File: src/rtl/ff_bank_pkg.sv
// Shared types and helpers for the ff_bank flip-flop bank.
// Channel mode encoding, the forbidden SR input pair and a popcount helper.
package ff_bank_pkg;

    typedef enum logic [1:0] {
        MODE_SR = 2'b00,
        MODE_JK = 2'b01,
        MODE_D  = 2'b10,
        MODE_T  = 2'b11
    } mode_e;

    localparam logic [1:0] SR_ILLEGAL = 2'b11;
    localparam int         POP_W      = 6;

    // Counts set bits of a channel mask; CH is at most 32, so 6 bits suffice.
    function automatic logic [POP_W-1:0] popcount32(input logic [31:0] v);
        logic [POP_W-1:0] n;
        n = '0;
        for (int i = 0; i < 32; i++) begin
            n = n + {5'b00000, v[i]};
        end
        return n;
    endfunction

endpackage

File: src/rtl/ff_bank_cell.sv
// One flip-flop channel: mode-dependent next-state mux and the q register.
// illegal_evt_o is a same-cycle pulse for an enabled SR channel seeing S=R=1.
module ff_cell
    import ff_bank_pkg::*;
#(
    parameter bit RST_Q = 1'b0
) (
    input  logic  clk_i,
    input  logic  rst_i,
    input  logic  en_i,
    input  mode_e mode_i,
    input  logic  a_i,
    input  logic  b_i,
    output logic  q_o,
    output logic  illegal_evt_o
);

    logic q_q;
    logic q_d;
    logic evt_s;

    // Next-state selection; a disabled channel holds and never reports an event.
    always_comb begin
        q_d   = q_q;
        evt_s = 1'b0;
        if (en_i) begin
            case (mode_i)
                MODE_SR: begin
                    case ({a_i, b_i})
                        2'b01:      q_d = 1'b0;
                        2'b10:      q_d = 1'b1;
                        SR_ILLEGAL: evt_s = 1'b1;
                        default:    q_d = q_q;
                    endcase
                end
                MODE_JK: begin
                    case ({a_i, b_i})
                        2'b01:   q_d = 1'b0;
                        2'b10:   q_d = 1'b1;
                        2'b11:   q_d = ~q_q;
                        default: q_d = q_q;
                    endcase
                end
                MODE_D:  q_d = a_i;
                MODE_T:  q_d = a_i ? ~q_q : q_q;
                default: q_d = q_q;
            endcase
        end else begin
            q_d   = q_q;
            evt_s = 1'b0;
        end
    end

    // Channel state register.
    always_ff @(posedge clk_i or posedge rst_i) begin
        if (rst_i) begin
            q_q <= RST_Q;
        end else begin
            q_q <= q_d;
        end
    end

    assign q_o           = q_q;
    assign illegal_evt_o = evt_s;

endmodule

File: src/rtl/ff_bank.sv
// Bank of CH runtime-configurable SR/JK/D/T flip-flops with sticky
// per-channel illegal-input flags and a saturating illegal-event counter.
module ff_bank
    import ff_bank_pkg::*;
#(
    parameter int CH    = 4,
    parameter int CNT_W = 8,
    parameter bit RST_Q = 1'b0
) (
    input  logic                                 clk,
    input  logic                                 rst,
    input  logic                                 cfg_we,
    input  logic [(CH > 1 ? $clog2(CH) : 1)-1:0] cfg_ch,
    input  logic [1:0]                           cfg_mode,
    input  logic [CH-1:0]                        en,
    input  logic [CH-1:0]                        a,
    input  logic [CH-1:0]                        b,
    input  logic                                 err_clr,
    output logic [CH-1:0]                        q,
    output logic [CH-1:0]                        qb,
    output logic [2*CH-1:0]                      mode_o,
    output logic [CH-1:0]                        illegal,
    output logic [CNT_W-1:0]                     illegal_cnt
);

    localparam int SW = ((CNT_W > POP_W) ? CNT_W : POP_W) + 1;
    localparam logic [SW-1:0] CNT_MAX = SW'({CNT_W{1'b1}});

    mode_e             mode_q [CH];
    logic [CH-1:0]     q_s;
    logic [CH-1:0]     evt_s;
    logic [CH-1:0]     illegal_q;
    logic [CH-1:0]     illegal_d;
    logic [CNT_W-1:0]  cnt_q;
    logic [CNT_W-1:0]  cnt_d;
    logic [CNT_W-1:0]  cnt_base_s;
    logic [POP_W-1:0]  pop_s;
    logic [SW-1:0]     sum_s;

    // Mode registers; an out-of-range cfg_ch matches no channel and is dropped.
    always_ff @(posedge clk or posedge rst) begin
        if (rst) begin
            for (int i = 0; i < CH; i++) begin
                mode_q[i] <= MODE_SR;
            end
        end else begin
            for (int i = 0; i < CH; i++) begin
                if (cfg_we && (32'(cfg_ch) == i)) begin
                    mode_q[i] <= mode_e'(cfg_mode);
                end else begin
                    mode_q[i] <= mode_q[i];
                end
            end
        end
    end

    for (genvar g = 0; g < CH; g++) begin : g_cell
        ff_cell #(
            .RST_Q (RST_Q)
        ) u_cell (
            .clk_i         (clk),
            .rst_i         (rst),
            .en_i          (en[g]),
            .mode_i        (mode_q[g]),
            .a_i           (a[g]),
            .b_i           (b[g]),
            .q_o           (q_s[g]),
            .illegal_evt_o (evt_s[g])
        );
    end

    // Clear is applied before this cycle's events, so a colliding event survives.
    always_comb begin
        if (err_clr) begin
            illegal_d  = evt_s;
            cnt_base_s = '0;
        end else begin
            illegal_d  = illegal_q | evt_s;
            cnt_base_s = cnt_q;
        end
        pop_s = popcount32(32'(evt_s));
        sum_s = SW'(cnt_base_s) + SW'(pop_s);
        if (sum_s > CNT_MAX) begin
            cnt_d = CNT_MAX[CNT_W-1:0];
        end else begin
            cnt_d = sum_s[CNT_W-1:0];
        end
    end

    // Sticky flags and saturating counter.
    always_ff @(posedge clk or posedge rst) begin
        if (rst) begin
            illegal_q <= '0;
            cnt_q     <= '0;
        end else begin
            illegal_q <= illegal_d;
            cnt_q     <= cnt_d;
        end
    end

    // Pack per-channel modes into the flat status bus.
    always_comb begin
        mode_o = '0;
        for (int i = 0; i < CH; i++) begin
            mode_o[2*i +: 2] = mode_q[i];
        end
    end

    assign q           = q_s;
    assign qb          = ~q_s;
    assign illegal     = illegal_q;
    assign illegal_cnt = cnt_q;

endmodule

File: config.mk
export PLATFORM = ihp-sg13g2
export DESIGN_NAME = ff_bank
export DESIGN_NICKNAME = d
export VERILOG_FILES = /design/src/rtl/ff_bank_pkg.sv /design/src/rtl/ff_bank_cell.sv /design/src/rtl/ff_bank.sv
export SDC_FILE = /design/constraint.sdc
export NUM_CORES = 1
export LEC_CHECK = 0
export ABC_AREA = 1
export BUFFER_PORTS_ARGS = -buffer_cell sg13g2_buf_2
export CAP_MARGIN = 20
export CORE_ASPECT_RATIO = 1.25
export CORE_MARGIN = 20
export CORE_UTILIZATION = 31
export DETAILED_ROUTE_END_ITERATION = 12
export GPL_ROUTABILITY_DRIVEN = 0
export PLACE_DENSITY = 0.59
export SYNTH_ARGS = -nofsm -noshare
export SYNTH_HDL_FRONTEND = slang
export SYNTH_SLANG_ARGS = --single-unit
File: constraint.sdc
create_clock -name clk -period 1.7 [get_ports clk]
set_input_delay 0.425 -clock clk [delete_from_list [all_inputs] [get_ports clk]]
set_output_delay 0.425 -clock clk [all_outputs]
set_load 0.05 [all_outputs]
==> summary.md, run 1 <==
| Metric | Value |
|---|---|
| Syn nets | `201` |
| Mapped Area | `0.00253 mm²` |
| Worst setup slack after layout | `0.185 ns` |
| CORE AREA | `0.00793 mm²` |
| Achievable frequency | `660 MHz` |
| GRT Overall Usage | `4.18%` |
| RSZ-0062 raised after global routing | `false` |
| Tcrit/Tclk final | `89.1%` |
| Via-per-instance ratio | `5.41` |
| Max_cap viols | `0` |
| Nets | `266` |
| Clock H-tree levels | `2` |
| ANT nets after route | `0` |
| Max-fanout violation count | `0` |
| Outcome | `complete, no violations` |
| CP peak stage delay | `0.17 ns` |
| WL/cell | `20.5 µm` |
| Mapped Cells | `181` |
| First-pass GRT wire length | `7870 µm` |
| Mean Syn Cell Area | `14.0 µm²` |
| Fin. Hold Viols | `0` |
| Die width | `121 µm` |
| Top cell family by delay on the critical path | `simple AND/OR/NAND/NOR gates` |
| Row count | `26` |
| Layout Skew | `0.00585 ns` |
| Setup crit end kind | `register` |
| Biggest area consumer among synthesized cells | `dfrbpq_1` |
| Worst Path Arrival | `1.60 ns` |
| Starting DRT DRC Count | `57` |
| Die height | `141 µm` |
| DR vias | `1319` |
| PwrDens | `495 mW/mm²` |
| Wl on Metal2 | `2770 µm` |
| Vias in the first global route | `1359` |
| Synth Register Bits | `24` |
| Root Driver | `buf_4` |
| XOR/XNOR Fraction of Synth Area | `2.87%` |
| Pre-CTS WS | `-0.0272 ns` |
| Compound-Gate Fraction of Synth Area | `13.2%` |
| Hold Path Class | `reg2reg` |
| Final setup violation count | `0` |
| Tapcells | `0` |
| Worst path required time | `1.78 ns` |
| VDD IR-drop max | `3.27 mV` |
| Layout area overhead | `22.9%` |
| CP Class | `in2reg` |
| Simple-gate share of the synthesized area | `28.8%` |
| DP Wirelength | `4140 µm` |
| Top cell type's share of synthesized area | `46.4%` |
| Fraction of layout cells with a size suffix above 1 | `29.1%` |
| Mux cell area share after synthesis | `0%` |
| Static Leakage | `307 nW` |
| Fin crit period | `1.52 ns` |
| Antenna violations before repair | `0` |
| Worst relative slew slack | `90.6%` |
| Distinct cells, synth | `26` |
| Reg clk slew, reported paths | `0.05 ns` |
| Crit path cell chain | `buf_2 > nand2_2 > inv_2 > nand3_1 > inv_1 > nand2_2 > inv_1 > a21oi_1 > xnor2_1 > nor2b_2 > nor2b_2 > nor3_2 > nand3_1 > nor3_1 > nor2b_1` |
| Largest family of logic cells by synthesized area | `simple AND/OR/NAND/NOR gates` |
| Slew @ Worst Pin | `0.235 ns` |
| DR WL Metal4 | `68 µm` |
| Post-CTS Resized | `0` |
| Synth cell count leaders | `inv_1, nand2_1, dfrbpq_1, nand3_1` |
| Starting Density | `32.0%` |
| Die outline area | `0.0170 mm²` |
| WHS | `0.309 ns` |
| GRT overflow | `0` |
| Routed Wire Length | `5000 µm` |
| CTS Buf Count | `5` |
| Top_reg_cell synth | `dfrbpq_1` |
| Largest net degree at the start of global routing | `9` |
| Synth warn | `1` |
| I/O pin cnt | `48` |
| Startpoint Class | `input port` |
| Ant. Diodes | `0` |
| DRC Markers | `0` |
| CTS tree | `built` |
| Register area share after synthesis | `46.4%` |
| Clk Latency, worst-skew pair | `0.19 ns` |
| Worst Path Max Fanout | `4` |
| CTS Hold Buffers Added | `0` |
| Synth top area cells | `dfrbpq_1, nand2_1, nand3_1, inv_1, a21oi_1` |
| DRT Pass-1 Iters | `4` |
| Clock Sinks | `24` |
| Clock buffer depth | `2` |
| Setup Fix Bufs, Post-CTS | `0` |
| Worst path slowest cell | `nand3_1` |
| Count of port buffers added during placement | `47` |
| Crit path buf inv count | `4` |
| Final slew viol count | `0` |
| WL Metal3 | `2160 µm` |
==> power breakdown <==
group	total (mW)	switching, mW	internal, mW
combinational	0.413	0.283	0.130
sequential	0.903	0.0466	0.857
clock	0.224	0.115	0.108
==> area by class of cell <==
class                   instances  area [µm²]
repair buffers                 62         537
multi-input cells             120        1140
inverters                      33         192
clock buffers                   5        72.6
flip-flops and latches         24        1180
fillers                       545        4810
==> worst reg2reg max path, stage by stage, from the launching register on <==
cell and delay, ns:
dfrbpq_1 0.22, inv_4 0.04, nand2_2 0.04, nand2b_2 0.11, nor2b_2 0.08, nand3_1 0.14
nand3_1 0.10, a21oi_2 0.09, nor2b_2 0.06, nor2b_2 0.05, nor3_2 0.08, nand3_1 0.17
nor3_1 0.12, nor2b_1 0.05
==> metrics by stage <==
| stage | setup TNS [ns] | total power, mW | utilization, % | cells | instance area [µm²] |
|---|---|---|---|---|---|
| after floorplan | 0 | 1.20 | - | 181 | 2530 |
| after global placement | 0 | 1.33 | 38.4 | 239 | 3040 |
| after detailed placement | -0.0468 | 1.33 | 38.4 | 239 | 3040 |
| after CTS | 0 | 1.56 | 39.3 | 244 | 3110 |
| after global routing | 0 | 1.61 | 39.3 | 244 | 3110 |
| final | 0 | 1.54 | 39.3 | 244 | 3110 |
==> flip-flops by register name, indices dropped and copies added, names as in the netlist <==
register           count
mode_o                 8
illegal_cnt            8
g_cell.u_cell.q_o      4
illegal                4
==> layer usage <==
layer	share of wire (%)	global-route usage [%]	vias up
Metal5	0	0	-
Metal4	1.4	0	0
Metal3	43	6.59	17
Metal2	55	10.6	577
Metal1	-	-	725
==> layout by cell type (no fill, tap or decap) <==
cell       n
a21o_1     4
a21oi_1   14
a21oi_2    2
buf_1     14
buf_2     48
buf_4      5
dfrbpq_1  24
inv_1     30
inv_2      1
inv_4      2
nand2_1   30
nand2_2    4
nand2b_1   2
nand2b_2   1
nand3_1   19
nand3b_1   1
nand4_1    2
nor2_1     4
nor2_2     2
nor2b_1    6
nor2b_2    3
nor3_1     4
nor3_2     1
nor4_2     1
o21ai_1   14
or2_2      1
xnor2_1    4
xor2_1     1
==> logic make-up after synthesis <==
kind of cell,count (synthesis)
XOR/XNOR,5
AO/OA/AOI/OAI,34
AND/OR/NAND/NOR,81
flip-flops,24
buffers and inverters,37
==> final timing paths <==
kind                            slack (ns)  cells after the start                                to                        startpoint
worst max-delay path                  0.18                     15          illegal_cnt[6]$_DFF_PP0_                              a[0]
worst min-delay path                  0.31                      2  g_cell[0].u_cell.q_o$_DFFE_PP0P_  g_cell[0].u_cell.q_o$_DFFE_PP0P_
worst max register to register        0.23                     13          illegal_cnt[6]$_DFF_PP0_             mode_o[4]$_DFFE_PP0P_
worst min register to register        0.31                      2  g_cell[0].u_cell.q_o$_DFFE_PP0P_  g_cell[0].u_cell.q_o$_DFFE_PP0P_
max in group asynchronous             0.88                      3              illegal[2]$_DFF_PP0_                               rst
min in group asynchronous             0.51                      2          illegal_cnt[7]$_DFF_PP0_                               rst
Note: power is estimated with default switching activity, not from simulation.
==> inputs of run 2 (changes only) <==
--- a/config.mk
+++ b/config.mk
@@ -8,12 +8,12 @@
 export ABC_AREA = 1
 export BUFFER_PORTS_ARGS = -buffer_cell sg13g2_buf_2
 export CAP_MARGIN = 20
-export CORE_ASPECT_RATIO = 1.25
 export CORE_MARGIN = 20
 export CORE_UTILIZATION = 31
 export DETAILED_ROUTE_END_ITERATION = 12
 export GPL_ROUTABILITY_DRIVEN = 0
-export PLACE_DENSITY = 0.59
+export PLACE_DENSITY = 0.58
 export SYNTH_ARGS = -nofsm -noshare
 export SYNTH_HDL_FRONTEND = slang
+export SYNTH_HIERARCHICAL = 1
 export SYNTH_SLANG_ARGS = --single-unit
==> run 2 against run 1 <==
Effect of this change:
- die area is 12% higher
- worst setup slack got worse by 0.18 ns
- via count rose by 15%
- routed wire length increased by 17%
- combinational power is 30% higher
- worst hold slack improved by 0.0099 ns
- global-route usage up 0.10 points
- clock power barely moved
==> summary.md, run 2 <==
| Metric | Value |
|---|---|
| Outcome | `complete, no violations` |
| CTS tree | `built` |
| Starting Density | `32.4% (+0.41 points)` |
| CP endpoint | `illegal_cnt[5]$_DFF_PP0_` |
| Layout Skew | `0.00420 ns (-0.00164 ns)` |
| Syn nets | `240 (+19%)` |
| ANT nets after route | `0 (unchanged)` |
| WL/cell | `18.5 µm (-9.9%)` |
| Clock buffer depth | `2 (unchanged)` |
| CORE AREA | `0.00921 mm² (+16%)` |
| Antenna violations before repair | `0 (unchanged)` |
| DP Wirelength | `4850 µm (+17%)` |
| Comb pwr share | `32.4% (+5.6 points)` |
| Worst R2R Start | `mode_o[2]$_DFFE_PP0P_` |
| Count of port buffers added during placement | `47 (unchanged)` |
| Mean Syn Cell Area | `13.6 µm² (-3.2%)` |
| Internal power | `1.16 mW (+5.6%)` |
| Max-fanout violation count | `0 (unchanged)` |
| PwrDens | `423 mW/mm² (-15%)` |
| Achievable frequency | `590 MHz (-11%)` |
| I/O pin cnt | `48 (unchanged)` |
| VDD IR-drop max | `3.02 mV (-7.6%)` |
| Top cell type's share of synthesized area | `39.4% (-7.0 points)` |
| R2r endpoint | `illegal_cnt[5]$_DFF_PP0_` |
| Clock H-tree levels | `2 (unchanged)` |
| DRC Markers | `0 (unchanged)` |
| Origin of the worst setup path | `b[1]` |
| CP most frequent cell | `nand2_2` |
| Worst path slowest cell | `nand3_1` |
| Synth warn | `7 (+6)` |
| Fin. Hold Viols | `0 (unchanged)` |
| Die height | `138 µm (-2.1%)` |
| Fraction of layout cells with a size suffix above 1 | `42.8% (+14 points)` |
| Reg clk slew, reported paths | `0.04 ns (about the same)` |
| Critical path depth | `17 (+2)` |
| Static Leakage | `348 nW (+13%)` |
| CP peak stage delay | `0.18 ns (about the same)` |
| Clock power share | `13.3% (-1.2 points)` |
| Total power | `1.66 mW (+7.6%)` |
| Synth Register Bits | `24 (unchanged)` |
| Crit path cell chain | `buf_8 > nand2_2 > inv_2 > nand2_2 > nor2_2 > inv_2 > nand2_2 > nand3_1 > nand2_2 > xnor2_1 > nor2b_2 > nor2b_2 > nor3_2 > nand3_1 > buf_1 > o21ai_1 > nand2_1` |
| DR vias | `1520 (+15%)` |
| First-pass GRT wire length | `9390 µm (+19%)` |
| DRT Pass-1 Iters | `4 (unchanged)` |
| GRT overflow | `0 (unchanged)` |
| Ant. Diodes | `0 (unchanged)` |
| Commonest cells after routing, fill and taps aside | `nand2_2, buf_1, buf_2` |
| Clock Sinks | `24 (unchanged)` |
| Hold Path Class | `reg2reg` |
| Mapped Cells | `220 (+22%)` |
| Final slew viol count | `0 (unchanged)` |
| CP Class | `in2reg` |
| Final setup violation count | `0 (unchanged)` |
| Net Switching | `501 µW (+13%)` |
| Die width | `138 µm (+14%)` |
| WL Metal3 | `2440 µm (+13%)` |
| Die outline area | `0.0191 mm² (+12%)` |
| R2R setup slack | `0.11 ns (-0.12 ns)` |
| Worst Path Arrival | `1.77 ns (+0.17 ns)` |
| CTS Buf Count | `5 (unchanged)` |
| Routed Wire Length | `5870 µm (+17%)` |
| Row count | `25 (-3.8%)` |
| Setup crit end kind | `register` |
| Starting DRT DRC Count | `50 (-12%)` |
| Tapcells | `0 (unchanged)` |
| Register area share after synthesis | `39.4% (-7.0 points)` |
| Setup TNS | `0 ns (unchanged)` |
| Wl on Metal2 | `3410 µm (+23%)` |
| Nets | `340 (+28%)` |
| Top_reg_cell synth | `dfrbpq_1` |
| RSZ-0062 raised after global routing | `true` |
| Clk Latency, worst-skew pair | `0.19 ns (about the same)` |
| R2r worst-path depth | `15 (+2)` |
| Worst relative slew slack | `90.5% (-0.12 points)` |
| Top cell family by delay on the critical path | `simple AND/OR/NAND/NOR gates` |
| Via-per-instance ratio | `4.78 (-12%)` |
| Worst path required time | `1.78 ns (about the same)` |
| Slew @ Worst Pin | `0.238 ns (+0.00293 ns)` |
| Worst Path Max Fanout | `4 (unchanged)` |
| Distinct cells, synth | `24 (-7.7%)` |
| Fin crit period | `1.70 ns (+0.180 ns)` |
| Part of the power in registers | `54.3% (-4.3 points)` |
| Max_cap viols | `0 (unchanged)` |
| Synth top area cells | `dfrbpq_1, nand2_2, nand2_1, inv_1, nand3_1` |
| Largest net degree at the start of global routing | `9 (unchanged)` |
| Mapped Area | `0.00298 mm² (+18%)` |
| Vias in the first global route | `1620 (+19%)` |
| Biggest area consumer among synthesized cells | `dfrbpq_1` |
| Most common cell in the netlist | `nand2_2` |
| Root Driver | `buf_4` |
| Fin util | `42.6% (+3.3 points)` |
| Tcrit/Tclk final | `99.7% (+11 points)` |
| Synth cell count leaders | `nand2_2, nand2_1, inv_1, dfrbpq_1, nand3_1` |
| GRT Overall Usage | `4.28% (+0.10 points)` |
| Layout area overhead | `31.5%` |
| DR WL Metal4 | `21 µm (-69%)` |
| Sw Share | `30.2% (+1.3 points)` |
| Startpoint Class | `input port` |
| Crit path buf inv count | `4 (unchanged)` |
-- run 2: timing repair --
action	CTS	global route
gates resized for setup	0	12
setup buffers	0	11
endpoints found under the setup margin	0	7
hold buffers	0	0
-- run 2: how the worst min path moves through the flow --
| stage | cells past startpoint | from | to |
|---|---|---|---|
| after floorplan | 2 | illegal_cnt[7]$_DFF_PP0_ | illegal_cnt[7]$_DFF_PP0_ |
| after global placement | 1 | illegal[3]$_DFF_PP0_ | illegal[3]$_DFF_PP0_ |
| after detailed placement | 1 | illegal[1]$_DFF_PP0_ | illegal[1]$_DFF_PP0_ |
| after CTS | 1 | illegal[1]$_DFF_PP0_ | illegal[1]$_DFF_PP0_ |
| after global routing | 1 | illegal[1]$_DFF_PP0_ | illegal[1]$_DFF_PP0_ |
| final | 1 | illegal[1]$_DFF_PP0_ | illegal[1]$_DFF_PP0_ |
-- run 2: kinds of logic after synthesis --
family	count (synthesis)	share of synthesized area, %
xor gates and xnor gates	6	2.92
and+or+nand+nor	130	41.1
AOI/OAI and AO/OA	20	6.76
DFF	24	39.4
buffers and inverters	40	9.74
-- run 2: layer usage --
| layer | track usage (%) | vias up | share of wire, % |
|---|---|---|---|
| Metal1 | - | 887 | - |
| Metal2 | 10.8 | 627 | 58 |
| Metal3 | 6.80 | 6 | 42 |
| Metal4 | 0 | 0 | 0.36 |
| Metal5 | 0 | - | 0 |
-- run 2: power groups by stage --
stage	sequential [mW]	clock (mW)	combinational, mW
CTS	0.900	0.233	0.532
global route	0.906	0.253	0.585
finish	0.899	0.221	0.538
detailed placement	0.910	0	0.531
global placement	0.909	0	0.527
floorplan	1.04	0	0.241
-- run 2: layout make-up --
type	count	area [µm²]
fillers	608	5290
clock buffers	5	72.6
inverters	39	267
multi-input cells	156	1550
flip-flops and latches	24	1180
repair buffers	94	855
-- run 2: through the flow --
step | hold slack [ns] | area, µm² | cells | worst slack, ns
floorplan | 0.430 | 2990 | 220 | 0.000232
global placement | 0.308 | 3660 | 302 | -0.0566
detailed placement | 0.311 | 3660 | 302 | -0.112
CTS | 0.325 | 3730 | 307 | 0.0942
global route | 0.335 | 3920 | 318 | -0.0746
finish | 0.319 | 3920 | 318 | 0.00480
==> inputs of run 3 (changes only) <==
--- a/config.mk
+++ b/config.mk
@@ -8,11 +8,13 @@
 export ABC_AREA = 1
 export BUFFER_PORTS_ARGS = -buffer_cell sg13g2_buf_2
 export CAP_MARGIN = 20
+export CELL_PAD_IN_SITES_DETAIL_PLACEMENT = 2
+export CELL_PAD_IN_SITES_GLOBAL_PLACEMENT = 2
 export CORE_MARGIN = 20
 export CORE_UTILIZATION = 31
 export DETAILED_ROUTE_END_ITERATION = 12
 export GPL_ROUTABILITY_DRIVEN = 0
-export PLACE_DENSITY = 0.58
+export PLACE_DENSITY = 0.85
 export SYNTH_ARGS = -nofsm -noshare
 export SYNTH_HDL_FRONTEND = slang
 export SYNTH_HIERARCHICAL = 1
==> run 3 against run 2 <==
Effect of this change:
- the flow now finishes with violations (setup timing)
- worst hold slack improved by 0.0068 ns
- clock power rose by 5%
- critical path depth did not move
- register-to-register slack got worse by 0.07 ns
- worst setup slack got worse by 0.028 ns
- die area did not move
- flip-flop and latch count did not move
- count of clock-buffer cells in the layout did not move
- fmax fell by 1.6%
- via count rose by 4.1%
- cell count fell by 0.94%
- combinational power rose by 3%
==> summary.md, run 3 (synthesized netlist as in run 2, its figures left out) <==
| Metric | Value |
|---|---|
| Outcome | `complete, but fails checks` |
| Violated checks | `setup timing` |
| Post-Layout Cell Count | `315 (-0.94%)` |
| Reg clk slew, reported paths | `0.04 ns (about the same)` |
| VDD IR-drop max | `2.75 mV (-8.9%)` |
| Commonest cells after routing, fill and taps aside | `nand2_2, buf_2, buf_1` |
| Startpoint Class | `input port` |
| Net Switching | `533 µW (+6.5%)` |
| Worst setup slack after layout | `-0.0236 ns (-0.0284 ns)` |
| Starting DRT DRC Count | `72 (+44%)` |
| Die height | `138 µm (unchanged)` |
| First-pass GRT wire length | `11400 µm (+21%)` |
| Tapcells | `0 (unchanged)` |
| Hold Path Class | `reg2reg` |
| WHS | `0.326 ns (+0.00679 ns)` |
| R2R setup slack | `0.04 ns (-0.07 ns)` |
| Nets | `337 (-0.88%)` |
| Crit path cell chain | `buf_16 > nand2_2 > inv_2 > nand2_2 > nor2_2 > buf_1 > xnor2_1 > nand2b_1 > nand2_2 > nor2_2 > a21oi_2 > nor2b_2 > nor2b_2 > nor3_2 > nand3_1 > nor3_1 > nor2b_1` |
| CP most frequent cell | `nand2_2` |
| Worst R2R Start | `mode_o[0]$_DFFE_PP0P_` |
| CTS tree | `built` |
| Routed Wire Length | `7390 µm (+26%)` |
| Setup crit end kind | `register` |
| DP Wirelength | `6130 µm (+26%)` |
| Ant. Diodes | `0 (unchanged)` |
| Part of the power in registers | `53.4% (-0.9 points)` |
| I/O pin cnt | `48 (unchanged)` |
| Placed cell area | `0.00366 mm² (unchanged)` |
| Count of port buffers added during placement | `47 (unchanged)` |
| Worst Path Arrival | `1.80 ns (+0.03 ns)` |
| Starting Density | `32.4% (unchanged)` |
| Fraction of layout cells with a size suffix above 1 | `42.9% (+0.090 points)` |
| Tcrit/Tclk final | `101% (+1.7 points)` |
| Die width | `138 µm (unchanged)` |
| Final slew viol count | `0 (unchanged)` |
| Clock H-tree levels | `2 (unchanged)` |
| Row count | `25 (unchanged)` |
| Filler cells | `661 (+8.7%)` |
| Max-fanout violation count | `0 (unchanged)` |
| DR vias | `1583 (+4.1%)` |
| Vias in the first global route | `1730 (+6.8%)` |
| Static Leakage | `346 nW (-0.52%)` |
| Worst hold path startpoint | `illegal[3]$_DFF_PP0_` |
| CTS Buf Count | `5 (unchanged)` |
| Clock buffer depth | `2 (unchanged)` |
| Layout area overhead | `29.6%` |
| Root Driver | `buf_4` |
| CP peak stage delay | `0.18 ns (about the same)` |
| CTS Hold Buffers Added | `0 (unchanged)` |
| Comb pwr share | `32.9% (+0.5 points)` |
| GRT overflow | `0 (unchanged)` |
| Worst Path Max Fanout | `4 (unchanged)` |
| Internal power | `1.15 mW (-0.16%)` |
| CORE AREA | `0.00921 mm² (unchanged)` |
| Max_cap viols | `0 (unchanged)` |
| R2r worst-path depth | `15 (unchanged)` |
| DRC Markers | `0 (unchanged)` |
| RSZ-0062 raised after global routing | `true` |
| Largest net degree at the start of global routing | `9 (unchanged)` |
| Cells after DPL | `302 (unchanged)` |
| PwrDens | `437 mW/mm² (+3.4%)` |
| Total power | `1.69 mW (+1.8%)` |
| ANT nets after route | `0 (unchanged)` |
| Final instance area | `0.00386 mm² (-1.5%)` |
| R2r endpoint | `illegal_cnt[6]$_DFF_PP0_` |
| Achievable frequency | `580 MHz (-1.6%)` |
| Most common cell after layout, fill and taps aside | `nand2_2` |
| Worst path slowest cell | `nand3_1` |
| Hold Path Stages | `1 (unchanged)` |
| Clock power share | `13.7% (+0.4 points)` |
| Die outline area | `0.0191 mm² (unchanged)` |
| WL/cell | `23.4 µm (+27%)` |
| Hold endpoint | `illegal[3]$_DFF_PP0_` |
| DRT Pass-1 Iters | `4 (unchanged)` |
| Clk Latency, worst-skew pair | `0.20 ns (about the same)` |
| Via-per-instance ratio | `5.03 (+5.1%)` |
| Sw Share | `31.6% (+1.4 points)` |
| CP Class | `in2reg` |
| Slew @ Worst Pin | `0.240 ns (+0.00225 ns)` |
| Worst path required time | `1.78 ns (about the same)` |
| Final setup violation count | `1 (+1)` |
| GRT Overall Usage | `5.28% (+1.0 points)` |
| Layout Skew | `0.00516 ns (+0.000956 ns)` |
| Fin crit period | `1.72 ns (+0.0284 ns)` |
| Clock Sinks | `24 (unchanged)` |
| Fin. Hold Viols | `0 (unchanged)` |
| Worst relative slew slack | `90.4% (about the same)` |
| Antenna violations before repair | `0 (unchanged)` |
[run 3: cell type report]
cell class / count / area [µm²] / area share [%]
clock buffer: 5 / 72.6 / 1.88
inverter: 39 / 267 / 6.90
multi-input combinational: 156 / 1540 / 40.0
sequential: 24 / 1180 / 30.4
timing repair buffer: 91 / 804 / 20.8
[run 3: repair_timing]
action | 4_1_cts | 5_1_grt
endpoints found under the setup margin | 0 | 8
resized for setup | 0 | 9
setup buffers | 0 | 8
[run 3: metrics by stage]
stage                     setup WS [ns]  util [%]  TNS, ns
final                           -0.0236      42.0  -0.0236
after global routing             -0.137      42.0   -0.822
after CTS                        0.0154      40.5        0
after detailed placement         -0.168      39.7    -1.18
after global placement          -0.0665      39.7   -0.438
after floorplan                0.000232         -        0
[run 3: per-layer routing]
metal / global-route usage, % / routed length, µm / up-vias
Metal1: - / - / 882
Metal2: 14.9 / 4640 / 697
Metal3: 7.20 / 2740 / 4
Metal4: 0 / 15 / 0
Metal5: 0 / 0 / -
[run 3: worst max path at each step]
| stage | to | from |
|---|---|---|
| 6_report | illegal_cnt[6]$_DFF_PP0_ | b[0] |
| 5_1_grt | illegal_cnt[6]$_DFF_PP0_ | b[1] |
| 4_1_cts | illegal_cnt[3]$_DFF_PP0_ | a[0] |
| 3_5_place_dp | illegal_cnt[3]$_DFF_PP0_ | a[0] |
| 3_3_place_gp | illegal_cnt[4]$_DFF_PP0_ | a[0] |
| 2_1_floorplan | illegal_cnt[0]$_DFF_PP0_ | a[0] |
[run 3: worst max-delay path: cells and delay by family]
kind            cells  cell delay (ns)
buf+inv             3             0.20
simple gates       12             1.03
compound gates      1             0.05
xor+xnor            1             0.09
[run 3: power groups by stage]
stage,Sequential [mW],Combinational (mW),Clock [mW]
floorplan,1.04,0.241,0
global placement,0.909,0.528,0
detailed placement,0.912,0.548,0
CTS,0.902,0.551,0.234
global route,0.908,0.604,0.257
finish,0.902,0.556,0.231
